### config.mk
export PLATFORM = asap7
export DESIGN_NAME = bus_arbiter
export DESIGN_NICKNAME = d
export VERILOG_FILES = /design/src/rtl/bus_arbiter_pkg.sv /design/src/rtl/bus_arbiter_rr_sel.sv /design/src/rtl/bus_arbiter.sv
export SDC_FILE = /design/constraint.sdc
export NUM_CORES = 1
export LEC_CHECK = 0
export BUFFER_PORTS_ARGS = -buffer_cell BUFx2_ASAP7_75t_R
export CAP_MARGIN = 15
export CORE_ASPECT_RATIO = 2
export CORE_MARGIN = 0.75
export CORE_UTILIZATION = 55
export CORNER = BC
export CTS_BUF_LIST = BUFx8_ASAP7_75t_R
export DETAILED_ROUTE_END_ITERATION = 8
export PLACE_DENSITY_LB_ADDON = 0.08
export SYNTH_ARGS = -nofsm -noshare
export SYNTH_HDL_FRONTEND = slang
export SYNTH_SLANG_ARGS = --single-unit
### constraint.sdc
# times in ps, capacitances in fF
create_clock -name cpu_clk -period 497 [get_ports cpu_clk]
set_input_delay 24.85 -clock cpu_clk [delete_from_list [all_inputs] [get_ports cpu_clk]]
set_output_delay 24.85 -clock cpu_clk [all_outputs]
set_load 1 [all_outputs]
### src/rtl/bus_arbiter_pkg.sv
// bus_arbiter_pkg: shared state encoding, port ids and widths for the bus arbiter.
package bus_arbiter_pkg;
    typedef enum logic {
        IDLE   = 1'b0,
        ACCESS = 1'b1
    } state_t;
    localparam logic PORT0 = 1'b0;
    localparam logic PORT1 = 1'b1;
    localparam int   AW    = 32;
    localparam int   DW    = 32;
endpackage

### src/rtl/bus_arbiter_rr_sel.sv
// arb_rr_sel: two-requester round-robin pick; on a tie the port not served last wins.
module arb_rr_sel
    import bus_arbiter_pkg::*;
(
    input  logic [1:0] i_req,
    input  logic       i_last,
    output logic [1:0] o_gnt
);
    always_comb o_gnt = (&i_req) ? ((i_last == PORT1) ? 2'b01 : 2'b10) : i_req;
endmodule

### src/rtl/bus_arbiter.sv
// bus_arbiter: shares one bridge/DRAM bus between the CPU MEM stage (m0) and a DMA/loader (m1).
// Reads wait RD_LAT extra access cycles before bus_rdata is captured; writes take one access cycle.
module bus_arbiter
    import bus_arbiter_pkg::*;
#(
    parameter int RD_LAT = 1
) (
    input  logic          cpu_clk,
    input  logic          cpu_rst,
    input  logic          m0_req,
    input  logic          m0_wen,
    input  logic [AW-1:0] m0_addr,
    input  logic [DW-1:0] m0_wdata,
    output logic [DW-1:0] m0_rdata,
    output logic          m0_ack,
    output logic          m0_stall,
    input  logic          m1_req,
    input  logic          m1_wen,
    input  logic [AW-1:0] m1_addr,
    input  logic [DW-1:0] m1_wdata,
    output logic [DW-1:0] m1_rdata,
    output logic          m1_ack,
    output logic [AW-1:0] bus_addr,
    output logic          bus_wen,
    output logic [DW-1:0] bus_wdata,
    input  logic [DW-1:0] bus_rdata,
    output logic          bus_busy
);
    localparam logic [1:0] LAT = 2'(RD_LAT);

    state_t        r_state, w_next;
    logic [1:0]    r_cnt;
    logic          r_id, r_wen, r_last, r_ack0, r_ack1;
    logic [AW-1:0] r_addr;
    logic [DW-1:0] r_wdata, r_rdata0, r_rdata1;
    logic [1:0]    w_elig, w_gnt;
    logic          w_grant, w_done, w_win, w_access;

    // a port whose ack is showing this cycle already got its data; its held req is stale
    assign w_elig   = {m1_req & ~r_ack1, m0_req & ~r_ack0};
    assign w_win    = w_gnt[1];
    assign w_access = (r_state == ACCESS);
    assign w_grant  = (r_state == IDLE) && (|w_gnt);
    assign w_done   = w_access && (r_wen || r_cnt == 2'd0);

    arb_rr_sel u_sel (
        .i_req (w_elig),
        .i_last(r_last),
        .o_gnt (w_gnt)
    );

    always_ff @(posedge cpu_clk) begin
        if (cpu_rst) r_state <= IDLE;
        else         r_state <= w_next;
    end

    always_comb begin
        w_next = r_state;
        w_next = w_grant ? ACCESS : (w_done ? IDLE : r_state);
    end

    always_ff @(posedge cpu_clk) begin
        if (cpu_rst) begin
            r_cnt    <= 2'd0;
            r_id     <= PORT0;
            r_wen    <= 1'b0;
            r_last   <= PORT1;
            r_ack0   <= 1'b0;
            r_ack1   <= 1'b0;
            r_addr   <= '0;
            r_wdata  <= '0;
            r_rdata0 <= '0;
            r_rdata1 <= '0;
        end else begin
            r_ack0 <= w_done && (r_id == PORT0);
            r_ack1 <= w_done && (r_id == PORT1);
            if (w_grant) begin
                r_id    <= w_win;
                r_last  <= w_win;
                r_wen   <= w_win ? m1_wen : m0_wen;
                r_addr  <= w_win ? m1_addr : m0_addr;
                r_wdata <= w_win ? m1_wdata : m0_wdata;
                r_cnt   <= LAT;
            end else if (w_access && r_cnt != 2'd0) begin
                r_cnt <= r_cnt - 2'd1;
            end
            if (w_done && !r_wen && r_id == PORT0) r_rdata0 <= bus_rdata;
            if (w_done && !r_wen && r_id == PORT1) r_rdata1 <= bus_rdata;
        end
    end

    assign bus_busy  = w_access;
    assign bus_addr  = w_access ? r_addr : '0;
    assign bus_wdata = w_access ? r_wdata : '0;
    assign bus_wen   = w_access & r_wen;
    assign m0_rdata  = r_rdata0;
    assign m1_rdata  = r_rdata1;
    assign m0_ack    = r_ack0;
    assign m1_ack    = r_ack1;
    assign m0_stall  = m0_req & ~r_ack0;
endmodule

==> reports/summary.md, run 1 <==
The tools report the sequential share of the synthesized area as 0.416. In this run the most critical hold path is launched from cpu_rst. The net switching power figure is 327 µW. Worst setup skew after layout: 2.48 ps.

The tools report the kind of start point of the critical path as a flop. For this run, the top clock speed supported by timing is 3.47 GHz. Buffers added to address setup during post-CTS repair amount to 0. The worst register-to-register path ends at r_wdata[16].

In this run the number of H-tree levels came out at 4. From synthesis to final layout, the design area changed by 28.8%. The global-route wire length before repair was 3.43 mm; the number of DRC markers after the initial detailed-route iteration was 219. The synthesized netlist occupies a cell area of 95.3 µm². Number of port buffers: 298. Dividing the detail-routed wire length by the instance count gives 1.84 µm.

Category of the most critical setup path: flop to output pin. Routability-driven placement finished with a final weighted congestion of 0.590. Share of Yosys cell area claimed by the top area cell type: 0.416. The max-cap violation count was 0. The relative slew slack is 0.349.

Setup repair after global routing left no endpoint under its margin. OpenSTA, run right after detailed placement, puts the worst setup slack at 213 ps. The critical-path maximum fanout is 51, and the clock-pin slew reported for the worst setup and hold paths after clock tree synthesis is 12 ps. The mean instance size in the synthesized netlist was 0.127 µm². For flop-to-flop paths, the worst setup slack is 212 ps. The die is 20.1 µm tall. The share of the cycle needed by the critical path after routing was 0.580; the global router's overall resource usage was 0.124.

The CTS sink count is 136. The total routed wirelength is 2.19 mm, and the transition time at the pin with the least slew margin is 208 ps. Final hold analysis gives a worst-case slack of 1.96 ps. The worst register-to-register path has a depth of 5.

After global routing the overflow that remains totals 0. The routed layout has 7514 vias. After synthesis, the netlist uses 23 different library cells. Together, buffers and inverters on the worst path number 2. The run gives 0.559 as the effective utilization at floorplan. After detailed routing, the number of remaining DRC violations is 0. The first detailed-routing pass took 4 iterations. The cell class contributing the biggest share of worst-path delay was buffers and inverters. The tools report the setup slack after layout as 209 ps.

For the number of failing setup endpoints in the final timing report, the log shows 0. The worst setup path is captured at an output pin. The maximum VDD drop came out at 0.00307 V. TritonCTS built the clock tree. The tools report the post-route core utilization as 0.720.

In this run the horizontal extent of the chip is 10.8 µm. For the final routed database, the setup TNS stands at 0 ps. For the number of diodes added for antenna fixing, the log shows 0. The share of final-layout standard cells stronger than drive strength 1 works out to 0.545. The floorplan has 68 rows. The end of the worst hold path was r_cnt[0]. The die covers 217 µm². The post-DP HPWL is 1.59 mm. 299 I/O pins were placed.

The share of total power consumed by net switching was 0.289. The logs give 33 for the number of buffers added to fix hold violations after cts and 75.6 nW for the leakage power summed over all cells. The tools report the combinational share of power as 0.238. The tools report the via count of the first global-routing pass as 7409.

The warning count from the yosys run came out at 1. Leaving out fill and tap cells, the most frequent cell in the layout is BUFx2_ASAP7_75t_R. The worst register-to-register path begins at bus_busy. Synthesized flop and latch total: 136. The max-slew violation count is 0, and the arrival time at the worst endpoint is 263 ps. Walking the worst path, the cells encountered are BUFx3, NOR2x1, BUFx2. The cell sitting at the root of the clock tree is a BUFx8_ASAP7_75t_R.

Number of gates given a new drive strength after cts: 0. Buffers inserted during clock tree synthesis total 17. Final-report hold violation count: 0.

The total area inside the core boundary comes to 171 µm². The standard cell with the maximum stage delay on the critical path is DFFHQNx2_ASAP7_75t_R. For the instance area at placement, the log shows 116 µm². The total stage count of the critical path was 3. The synthesized net count was 915. Counting instances, the worst hold path has a depth of 3. In the layout the commonest cells are 331 x BUFx2_ASAP7_75t_R, 135 x DFFHQNx1_ASAP7_75t_R, 131 x NAND2x1_ASAP7_75t_R. Clock power share: 0.317. The cell count after synthesis came out at 749. The flow ran to the end, and the final reports show no timing, DRC or antenna violations.

The post-layout minimum cycle time was 288 ps. Ranked by total cell area, the synthesized netlist is headed by DFFHQNx1_ASAP7_75t_R 42%, OA211x2_ASAP7_75t_R 16%, NAND2x1_ASAP7_75t_R 12%, NOR2x1_ASAP7_75t_R 6.3%, AO21x1_ASAP7_75t_R 6.2%. Entering global routing, the biggest net connects 65 pins. The longest individual stage delay on the worst path is 80 ps, and the power density normalized to cell area is 9210 nW/µm².

For the required time reported for the critical path endpoint, the log shows 472 ps. Source-to-sink clock delay at the later pin of the worst-skew pair: 47 ps. Sequential cell fraction of total power: 0.445. The min-delay analysis places its worst path in the category input pin to flop.

With fillers left out, the area of the finished cells amounts to 123 µm². The tools report the internal power as 804 µW. In this run the remaining antenna-violating nets after routing total 0. Dividing the detail-routed via count by the number of cells gives 6.31.

In this run the deepest clock path goes through 2 buffers. The synthesized design spends more area on one cell type than any other, namely DFFHQNx1_ASAP7_75t_R. The post-layout net count came out at 1208.
-- layer usage --
| metal | vias to the layer above | wire length (µm) | track usage |
|---|---|---|---|
| M4 | 195 | 240 | 0.0498 |
| M7 | - | 8 | 0.00361 |
| M3 | 498 | 1070 | 0.254 |
| M5 | 2 | 185 | 0.0678 |
| M6 | 2 | 0 | 0 |
| M1 | 3050 | - | - |
| M2 | 3767 | 678 | 0.231 |
-- worst max-delay path by stage --
| stage | slack, ps | to | startpoint |
|---|---|---|---|
| after global routing | 196 | bus_wdata[7] | bus_busy |
| after CTS | 206 | bus_wdata[17] | bus_busy |
| after global placement | 214 | r_wdata[10] | bus_busy |
| final | 209 | bus_addr[23] | bus_busy |
| after detailed placement | 213 | r_wdata[13] | bus_busy |
| after floorplan | 328 | m1_rdata[10] | r_cnt[0] |
-- layout make-up --
type | instances | area (µm²)
clock inverters | 14 | 1.43
clock buffers | 18 | 3.15
multi-input cells | 474 | 45.7
fillers | 940 | 47.8
inverters | 74 | 3.32
well taps | 136 | 3.97
flip-flops and latches | 136 | 39.7
repair buffers | 339 | 25.5
-- power by group through the flow --
stage | clock network, mW | registers, mW | logic [mW]
after floorplan | 0 | 0.511 | 0.206
after global placement | 0 | 0.516 | 0.258
after detailed placement | 0 | 0.516 | 0.261
after CTS | 0.361 | 0.504 | 0.268
after global routing | 0.373 | 0.506 | 0.282
final | 0.359 | 0.504 | 0.269
-- sequential cells by signal, indices dropped and copies added, names as in the netlist --
signal    cells
m0_rdata     32
m1_rdata     32
r_addr       32
r_wdata      32
r_cnt         2
bus_busy      1
m0_ack        1
m1_ack        1
r_id          1
r_last        1
r_wen         1
-- tightest hold or removal path, stage by stage --
cell	delay (ps)
BUFx2_ASAP7_75t_R	10
BUFx2_ASAP7_75t_R	16
NOR2x1_ASAP7_75t_R	9
-- stage by stage --
stage | total power [mW] | instances
after detailed placement | 0.778 | 1126
after global placement | 0.774 | 1123
after global routing | 1.16 | 1191
after floorplan | 0.717 | 749
final | 1.13 | 1191
after CTS | 1.13 | 1191
-- synth_stat cells (all sizes together) --
cell type / instances
AO22: 1
NOR2: 69
AOI21: 1
NAND3: 1
AND4: 1
OR3: 1
AO221: 1
BUF: 65
AND2: 66
OR5: 2
AO21: 68
OA21: 1
NAND2: 132
OA211: 130
DFFHQN: 136
INV: 74
-- cell families (layout without fill, tap and decap cells) --
family	after synthesis	count (layout)	share of synthesized area
buffers and inverters	139	445	0.105
flip-flops	136	136	0.416
AND/OR/NAND/NOR	272	272	0.252
AO/OA/AOI/OAI	202	202	0.227
No activity file was read; power rests on OpenSTA's default activity.
==> run 2, diff against run 1 <==
--- a/config.mk
+++ b/config.mk
@@ -9,7 +9,7 @@
 export CAP_MARGIN = 15
 export CORE_ASPECT_RATIO = 2
 export CORE_MARGIN = 0.75
-export CORE_UTILIZATION = 55
+export CORE_UTILIZATION = 51
 export CORNER = BC
 export CTS_BUF_LIST = BUFx8_ASAP7_75t_R
 export DETAILED_ROUTE_END_ITERATION = 8
==> constraint.sdc (replaced) <==
# times in ps, capacitances in fF
create_clock -name cpu_clk -period 280 [get_ports cpu_clk]
set_input_delay 14 -clock cpu_clk [delete_from_list [all_inputs] [get_ports cpu_clk]]
set_output_delay 14 -clock cpu_clk [all_outputs]
set_load 1 [all_outputs]
==> run 2 against run 1 <==
Against the previous run: die area is 7.0% higher; combinational power up 100%; sequential power up 77%; total power is 83% higher; sequential share of layout area down 3.1 points; hold slack lost 0.30 ps; critical path type unchanged.
==> reports/summary.md, run 2 (synthesis gave the netlist of run 1 again) <==
The layout-stage area growth over the synthesis result came out at 42.3%. The tools report the number of DRC markers after the initial detailed-route iteration as 186 (-15%). The number of port buffers works out to 298 (unchanged). Grouping stages by cell kind, the critical path spends the most delay in buffers and inverters. The source-to-sink clock delay at the later pin of the worst-skew pair is 48 ps (about the same), and the amount of wire on M3 after detailed routing is 1.24 mm (+15%).

For the total length of routed M4 wires, the log shows 231 µm (-3.8%). Element type at the critical path end: an output pin. The horizontal die dimension is 11.2 µm (+3.3%), and the residual antenna-violating net count after detailed routing is 0 (unchanged).

The longest individual stage delay on the worst path came out at 58 ps (-22 ps). The post-CTS setup repair buffer count is 0 (unchanged), and the clock power share is 0.305 (-0.012). The launching instance or port of the critical path is bus_busy. The maximum VDD drop is 0.00699 V (+130%), and the combinational share of power is 0.265 (+0.027). The run finished with clean final reports. Setup repair after global routing left no endpoint under its margin.

The post-layout net count was 1378 (+14%); the final-report hold violation count was 0 (unchanged). The root buffer selected by CTS was BUFx8_ASAP7_75t_R. The worst hold-check path type was input pin to flop. In the layout the commonest cells are 490 x BUFx2_ASAP7_75t_R, 135 x DFFHQNx1_ASAP7_75t_R, 131 x NAND2x1_ASAP7_75t_R. Number of gates given a new drive strength after cts: 0 (unchanged). The tools report the number of DRC violations after detailed routing as 0 (unchanged). The required time reported for the critical path endpoint was 266 ps (-206 ps). The global-route wire length before repair came out at 3.81 mm (+11%). For the placer congestion estimate, the log shows 0.551 (-6.5%). Buffers plus inverters on the worst setup path: 2 (unchanged). The tools report the setup TNS as 0 ps (unchanged).

The share of total power consumed by net switching was 0.290 (+0.000670). The max-cap violation count came out at 0 (unchanged). The die height is 20.8 µm (+3.6%). The post-layout minimum cycle time is 243 ps.

The via count of the first global-routing pass is 8656 (+17%), and the relative slew slack is 0.551 (+0.202). Kind of start point of the critical path: a flop. The power density normalized to cell area came out at 15300 nW/µm² (+66%).

The logs give 184 µm² (+8.1%) for the area of the core and 8261 (+9.9%) for the number of vias after detailed routing. The number of vias per cell works out to 6.04 (-4.2%). The number of diodes added for antenna fixing was 0 (unchanged). The run gives 1143 (+1.5%) as the total placed cells including tap cells. The leakage power summed over all cells came out at 84.0 nW (+11%).

The net switching power figure was 600 µW (+84%); the total die area was 233 µm² (+7.0%). The worst hold path begins at m0_addr[26]. Critical-path maximum fanout: 46 (-9.8%). TritonCTS built the clock tree. The remaining global-route overflow is 0 (unchanged). The tools report the total routed wirelength as 2.38 mm (+8.8%). Clock-pin slew reported for the worst setup and hold paths after clock tree synthesis: 13 ps (about the same).

The effective utilization at floorplan was 0.517 (-0.0416). The share of the cycle needed by the critical path after routing was 0.869. The run gives 1367 (+15%) as the final non-filler cell total.

The slowest stage of the critical path is the BUFx3_ASAP7_75t_R cell. The sequential cell fraction of total power is 0.430 (-0.015). The max-slew violation count was 0 (unchanged). The achievable frequency was 4.11 GHz. Leaving out fill and tap cells, the most frequent cell in the layout is BUFx2_ASAP7_75t_R. The average wire per standard cell works out to 1.74 µm (-5.2%). The run gives 136 (unchanged) as the CTS sink count.

The number of placement rows was 71 (+4.4%). The global router's overall resource usage is 0.126 (+0.00250), and the number of top-level pins is 299 (unchanged). The critical path goes through BUFx3, NOR2x1, BUFx2. The post-route M2 wirelength is 750 µm (+11%), and the share of final-layout standard cells stronger than drive strength 1 is 0.609 (+0.0640).

The tools report the number of optimization iterations in the first detailed-route pass as 3 (-1). The maximum buffer depth of the clock tree was 2 (unchanged); the arrival time at the worst endpoint was 229 ps (-34 ps). The internal power was 1.47 mW (+83%). The number of H-tree branching levels is 4 (unchanged). The worst register-to-register path begins at m0_ack. The run gives 3.85 ps (+1.37 ps) as the worst setup skew after layout. The category of the most critical setup path was flop to output pin.

The maximum number of pins on one net before global-route repair is 55 (-15%). The number of failing setup endpoints in the final timing report is 0 (unchanged). The transition time at the pin with the least slew margin is 144 ps (-64.7 ps), and the number of buffers added by the clock tree synthesis step is 17 (unchanged).

For the post-DP HPWL, the log shows 1.66 mm (+4.5%).
## run 2: worst reg2reg max path: stages (launching register included)
cell	delay, ps
DFFHQNx1_ASAP7_75t_R	44
NAND2x2_ASAP7_75t_R	16
INVx3_ASAP7_75t_R	7
AOI21x1_ASAP7_75t_R	43
BUFx6f_ASAP7_75t_R	31
AO21x1_ASAP7_75t_R	38
OA211x2_ASAP7_75t_R	19
BUFx2_ASAP7_75t_R	13
## run 2: worst paths after layout
kind	end	slack (ps)	cells past startpoint
setup reg to reg	r_addr[5]	62	7
setup / recovery	bus_addr[17]	37	3
hold reg to reg	m1_ack	42	1
hold / removal	r_addr[26]	2	3
## run 2: area by class of cell
class	instances	area [µm²]
Clock buffer	18	3.15
Fill cell	999	48.7
Multi-Input combinational cell	474	45.7
Tap cell	142	4.14
Timing Repair Buffer	509	38.0
Sequential cell	136	39.7
Inverter	74	3.32
Clock inverter	14	1.60
## run 2: metal layers
metal / share of wire / track usage
M4: 0.097 / 0.0481
M7: 0 / 0
M5: 0.068 / 0.0581
M3: 0.52 / 0.272
M2: 0.32 / 0.236
M6: 0 / 0
## run 2: power groups by stage
stage | combinational [mW] | sequential [mW] | clock (mW)
floorplan | 0.366 | 0.906 | 0
global placement | 0.463 | 0.912 | 0
detailed placement | 0.465 | 0.912 | 0
CTS | 0.547 | 0.891 | 0.638
global route | 0.575 | 0.894 | 0.659
finish | 0.549 | 0.891 | 0.632
## run 2: through the flow
| stage | power [mW] | hold slack, ps | worst slack, ps | util | instance area (µm²) |
|---|---|---|---|---|---|
| after floorplan | 1.27 | 10.3 | 111 | - | 95.3 |
| final | 2.07 | 1.66 | 36.6 | 0.736 | 136 |
| after detailed placement | 1.38 | 29.0 | 75.2 | 0.634 | 117 |
| after global placement | 1.38 | 29.1 | 76.1 | 0.634 | 117 |
| after CTS | 2.08 | 0.155 | 41.6 | 0.735 | 135 |
| after global routing | 2.13 | 0.0869 | 34.9 | 0.736 | 136 |
## run 2: repair_timing
action | in CTS | in global routing
setup endpoints to repair | 0 | 0
hold buffers | 191 | 1
endpoints found under the hold margin | 130 | 1
==> run 3, diff against run 2 <==
--- a/config.mk
+++ b/config.mk
@@ -7,9 +7,11 @@
 export LEC_CHECK = 0
 export BUFFER_PORTS_ARGS = -buffer_cell BUFx2_ASAP7_75t_R
 export CAP_MARGIN = 15
+export CELL_PAD_IN_SITES_DETAIL_PLACEMENT = 0
+export CELL_PAD_IN_SITES_GLOBAL_PLACEMENT = 1
 export CORE_ASPECT_RATIO = 2
 export CORE_MARGIN = 0.75
-export CORE_UTILIZATION = 51
+export CORE_UTILIZATION = 39
 export CORNER = BC
 export CTS_BUF_LIST = BUFx8_ASAP7_75t_R
 export DETAILED_ROUTE_END_ITERATION = 8
==> run 3 against run 2 <==
Against the previous run: total power fell by 1.4%; clock power fell by 5.2%; flip-flop and latch count did not move; via count fell by 0.53%; cell count rose by 1.1%; first-iteration DRC count fell by 32%; critical path depth rose by 3.
==> reports/summary.md, run 3 (synthesis gave the netlist of run 1 again) <==
The logs give 3.92 mm (+2.8%) for the global-route wire length before repair and 8217 (-0.53%) for the number of vias after detailed routing. The critical path is of the flop to flop type. The worst register-to-register path begins at bus_busy. The run gives 0 (unchanged) as the post-CTS setup repair buffer count.

The run finished with clean final reports. The buffers plus inverters on the worst setup path is 3 (+1), and the setup slack after layout is 36.2 ps (-0.357 ps). For the max-cap violation count, the log shows 0 (unchanged).

The logs give 136 (unchanged) for the CTS sink count and 1.46 mW (-1.0%) for the internal power. The tools report the total length of routed M4 wires as 238 µm (+3.0%). The endpoint of the most critical setup path was r_wdata[10].

The total stage count of the critical path was 6 (+3); the worst reg2reg path depth was 6 (-1). The post-layout net count was 1374 (-0.29%). The leakage power summed over all cells was 83.0 nW (-1.2%).

The run gives 3 (unchanged) as the number of optimization iterations in the first detailed-route pass. Critical-path maximum fanout: 97 (+110%). The tools report the final-report hold violation count as 0 (unchanged). Placer congestion estimate: 0.557 (+1.0%). Source-to-sink clock delay at the later pin of the worst-skew pair: 47 ps (about the same). The element type at the critical path end is a flop.

The combinational share of power was 0.270 (+0.005). The horizontal die dimension was 12.6 µm (+12%); the sequential cell fraction of total power was 0.436 (+0.006). The number of diodes added for antenna fixing came out at 0 (unchanged).

The tree is rooted in a BUFx8_ASAP7_75t_R. The arrival time at the worst endpoint was 288 ps (+58 ps); the remaining global-route overflow was 0 (unchanged). The post-layout minimum cycle time works out to 244 ps (+0.357 ps).

The run gives 98 (+78%) as the maximum number of pins on one net before global-route repair. The number of buffers added by the clock tree synthesis step is 17 (unchanged), and the post-DP HPWL is 1.72 mm (+3.3%). The run gives 81 (+14%) as the number of placement rows. The pre-CTS setup slack came out at 82.9 ps (+7.65 ps).

The amount of wire on M3 after detailed routing is 1.21 mm (-2.5%). The die height was 23.6 µm (+13%). The worst setup skew after layout is 2.30 ps (-1.55 ps). The number of DRC markers after the initial detailed-route iteration was 126 (-32%); the relative slew slack was 0.493 (-0.0576). Among all stages on the critical path, the largest delay is contributed by DFFHQNx2_ASAP7_75t_R.

The tools report the maximum VDD drop as 0.00958 V (+37%). The tools report the kind of start point of the critical path as a flop. For the total die area, the log shows 296 µm² (+27%).

Walking the worst path, the cells encountered are INVx4, AO21x2, BUFx24, AO21x1, OA211x2, BUFx2. The global router's overall resource usage was 0.102 (-0.0243). For the clock power share, the log shows 0.293 (-0.012). The destination of the worst register-to-register timing path is r_wdata[10].

The number of port buffers came out at 298 (unchanged). The post-route M2 wirelength was 916 µm (+22%). The max-slew violation count came out at 0 (unchanged).

Setup repair after global routing left no endpoint under its margin. The transition time at the pin with the least slew margin works out to 162 ps (+18.4 ps). The library cells used most frequently in the layout, excluding fill and tap cells, are 494 x BUFx2_ASAP7_75t_R, 135 x DFFHQNx1_ASAP7_75t_R, 131 x NAND2x1_ASAP7_75t_R.

The logs give 1428 (+43%) for the filler cell count in the final layout and 0.395 (-0.122) for the effective utilization at floorplan. The logs give 586 µW (-2.4%) for the net switching power figure and 324 ps (+58 ps) for the required time reported for the critical path endpoint. TritonCTS built the clock tree. The reg2reg setup slack was 36 ps (-26 ps). The logs give 2 (unchanged) for the maximum buffer depth of the clock tree and 299 (unchanged) for the number of top-level pins. The total routed wirelength is 2.50 mm (+4.9%), and the share of the cycle needed by the critical path after routing is 0.871 (+0.00127). The share of final-layout standard cells stronger than drive strength 1 is 0.607 (-0.00242).

The residual antenna-violating net count after detailed routing was 0 (unchanged); the number of H-tree branching levels was 4 (unchanged). The library cell used most frequently in the layout, excluding fill and tap cells, is BUFx2_ASAP7_75t_R. The path class of the tightest hold or removal check is input pin to flop. The power density normalized to cell area is 15100 nW/µm² (-0.97%), and the number of failing setup endpoints in the final timing report is 0 (unchanged). The number of vias per cell came out at 5.95 (-1.6%). The layout-stage area growth over the synthesis result was 41.6%; the average wire per standard cell was 1.81 µm (+3.8%).

Area of the core: 241 µm² (+31%). The achievable frequency was 4.10 GHz (-0.15%); the longest individual stage delay on the worst path was 58 ps (about the same). Number of DRC violations after detailed routing: 0 (unchanged). The tools report the setup TNS as 0 ps (unchanged). The cell class contributing the biggest share of worst-path delay was compound AO/OA/AOI/OAI gates. The via count of the first global-routing pass was 8191 (-5.4%). In this run the worst setup path begins at bus_busy. The clock-pin slew reported for the worst setup and hold paths after clock tree synthesis is 12 ps (about the same), and the share of total power consumed by net switching is 0.287 (-0.00277).
-- run 3: cell types whose count changed in the layout (fill, tap and decap cells not counted) --
cell                      before  now
BUFx6f_ASAP7_75t_R            11    4
BUFx2_ASAP7_75t_R            490  494
INVx4_ASAP7_75t_R              2    6
INVx5_ASAP7_75t_R              4    0
BUFx3_ASAP7_75t_R              8    6
CKINVDCx5p33_ASAP7_75t_R       2    0
INVx2_ASAP7_75t_R              4    6
INVx3_ASAP7_75t_R              5    3
BUFx24_ASAP7_75t_R             0    1
BUFx8_ASAP7_75t_R             18   17
INVx1_ASAP7_75t_R             71   72
INVx6_ASAP7_75t_R              0    1
-- run 3: tightest hold or removal path, stage by stage --
cell and delay, ps:
BUFx2_ASAP7_75t_R 10, BUFx2_ASAP7_75t_R 14, BUFx2_ASAP7_75t_R 16, NOR2x1_ASAP7_75t_R 9
-- run 3: metrics by stage --
step / instance area [µm²] / hold slack (ps) / instances / utilization / power (mW)
after floorplan: 95.3 / 10.3 / 749 / - / 1.27
after global placement: 117 / 30.5 / 1155 / 0.484 / 1.38
after detailed placement: 117 / 30.7 / 1155 / 0.484 / 1.38
after CTS: 135 / 1.17 / 1382 / 0.560 / 2.05
after global routing: 135 / 1.82 / 1382 / 0.560 / 2.11
final: 135 / 4.37 / 1382 / 0.560 / 2.04
-- run 3: layer usage --
metal  vias up  global-route usage  share of wire
M1        3381                   -              -
M2        4215               0.206           0.37
M3         490               0.204           0.48
M4         131              0.0521          0.095
M5           0              0.0385          0.054
M6           0                   0              0
M7           -                   0              0
-- run 3: how the worst min path moves through the flow --
stage | startpoint | endpoint | slack, ps | depth (start not counted)
5_1_grt | cpu_rst | r_cnt[0] | 2 | 4
2_1_floorplan | cpu_rst | bus_busy | 10 | 1
4_1_cts | cpu_rst | r_cnt[0] | 1 | 4
6_report | cpu_rst | r_cnt[0] | 4 | 4
3_3_place_gp | cpu_rst | r_cnt[0] | 30 | 2
3_5_place_dp | cpu_rst | r_cnt[0] | 31 | 2
-- run 3: what timing repair did --
item | CTS | global route
hold endpoints to repair | 132 | 0
resized for setup | 0 | 0
hold buffers | 196 | 0
setup endpoints to repair | 0 | 0
-- run 3: final cells by class --
| cell class | count | area (µm²) | share of cell area |
|---|---|---|---|
| clock buffer | 17 | 2.97 | 0.0220 |
| clock inverter | 14 | 1.04 | 0.00767 |
| inverter | 74 | 3.32 | 0.0246 |
| multi-input combinational | 474 | 45.7 | 0.338 |
| sequential | 136 | 39.7 | 0.294 |
| tap | 162 | 4.72 | 0.0350 |
| timing repair buffer | 505 | 37.6 | 0.278 |
-- run 3: power groups by stage --
stage	registers, mW	clock network, mW	logic, mW
6_report	0.891	0.599	0.552
4_1_cts	0.891	0.610	0.549
3_5_place_dp	0.913	0	0.464
5_1_grt	0.894	0.634	0.580
3_3_place_gp	0.913	0	0.463
2_1_floorplan	0.906	0	0.366
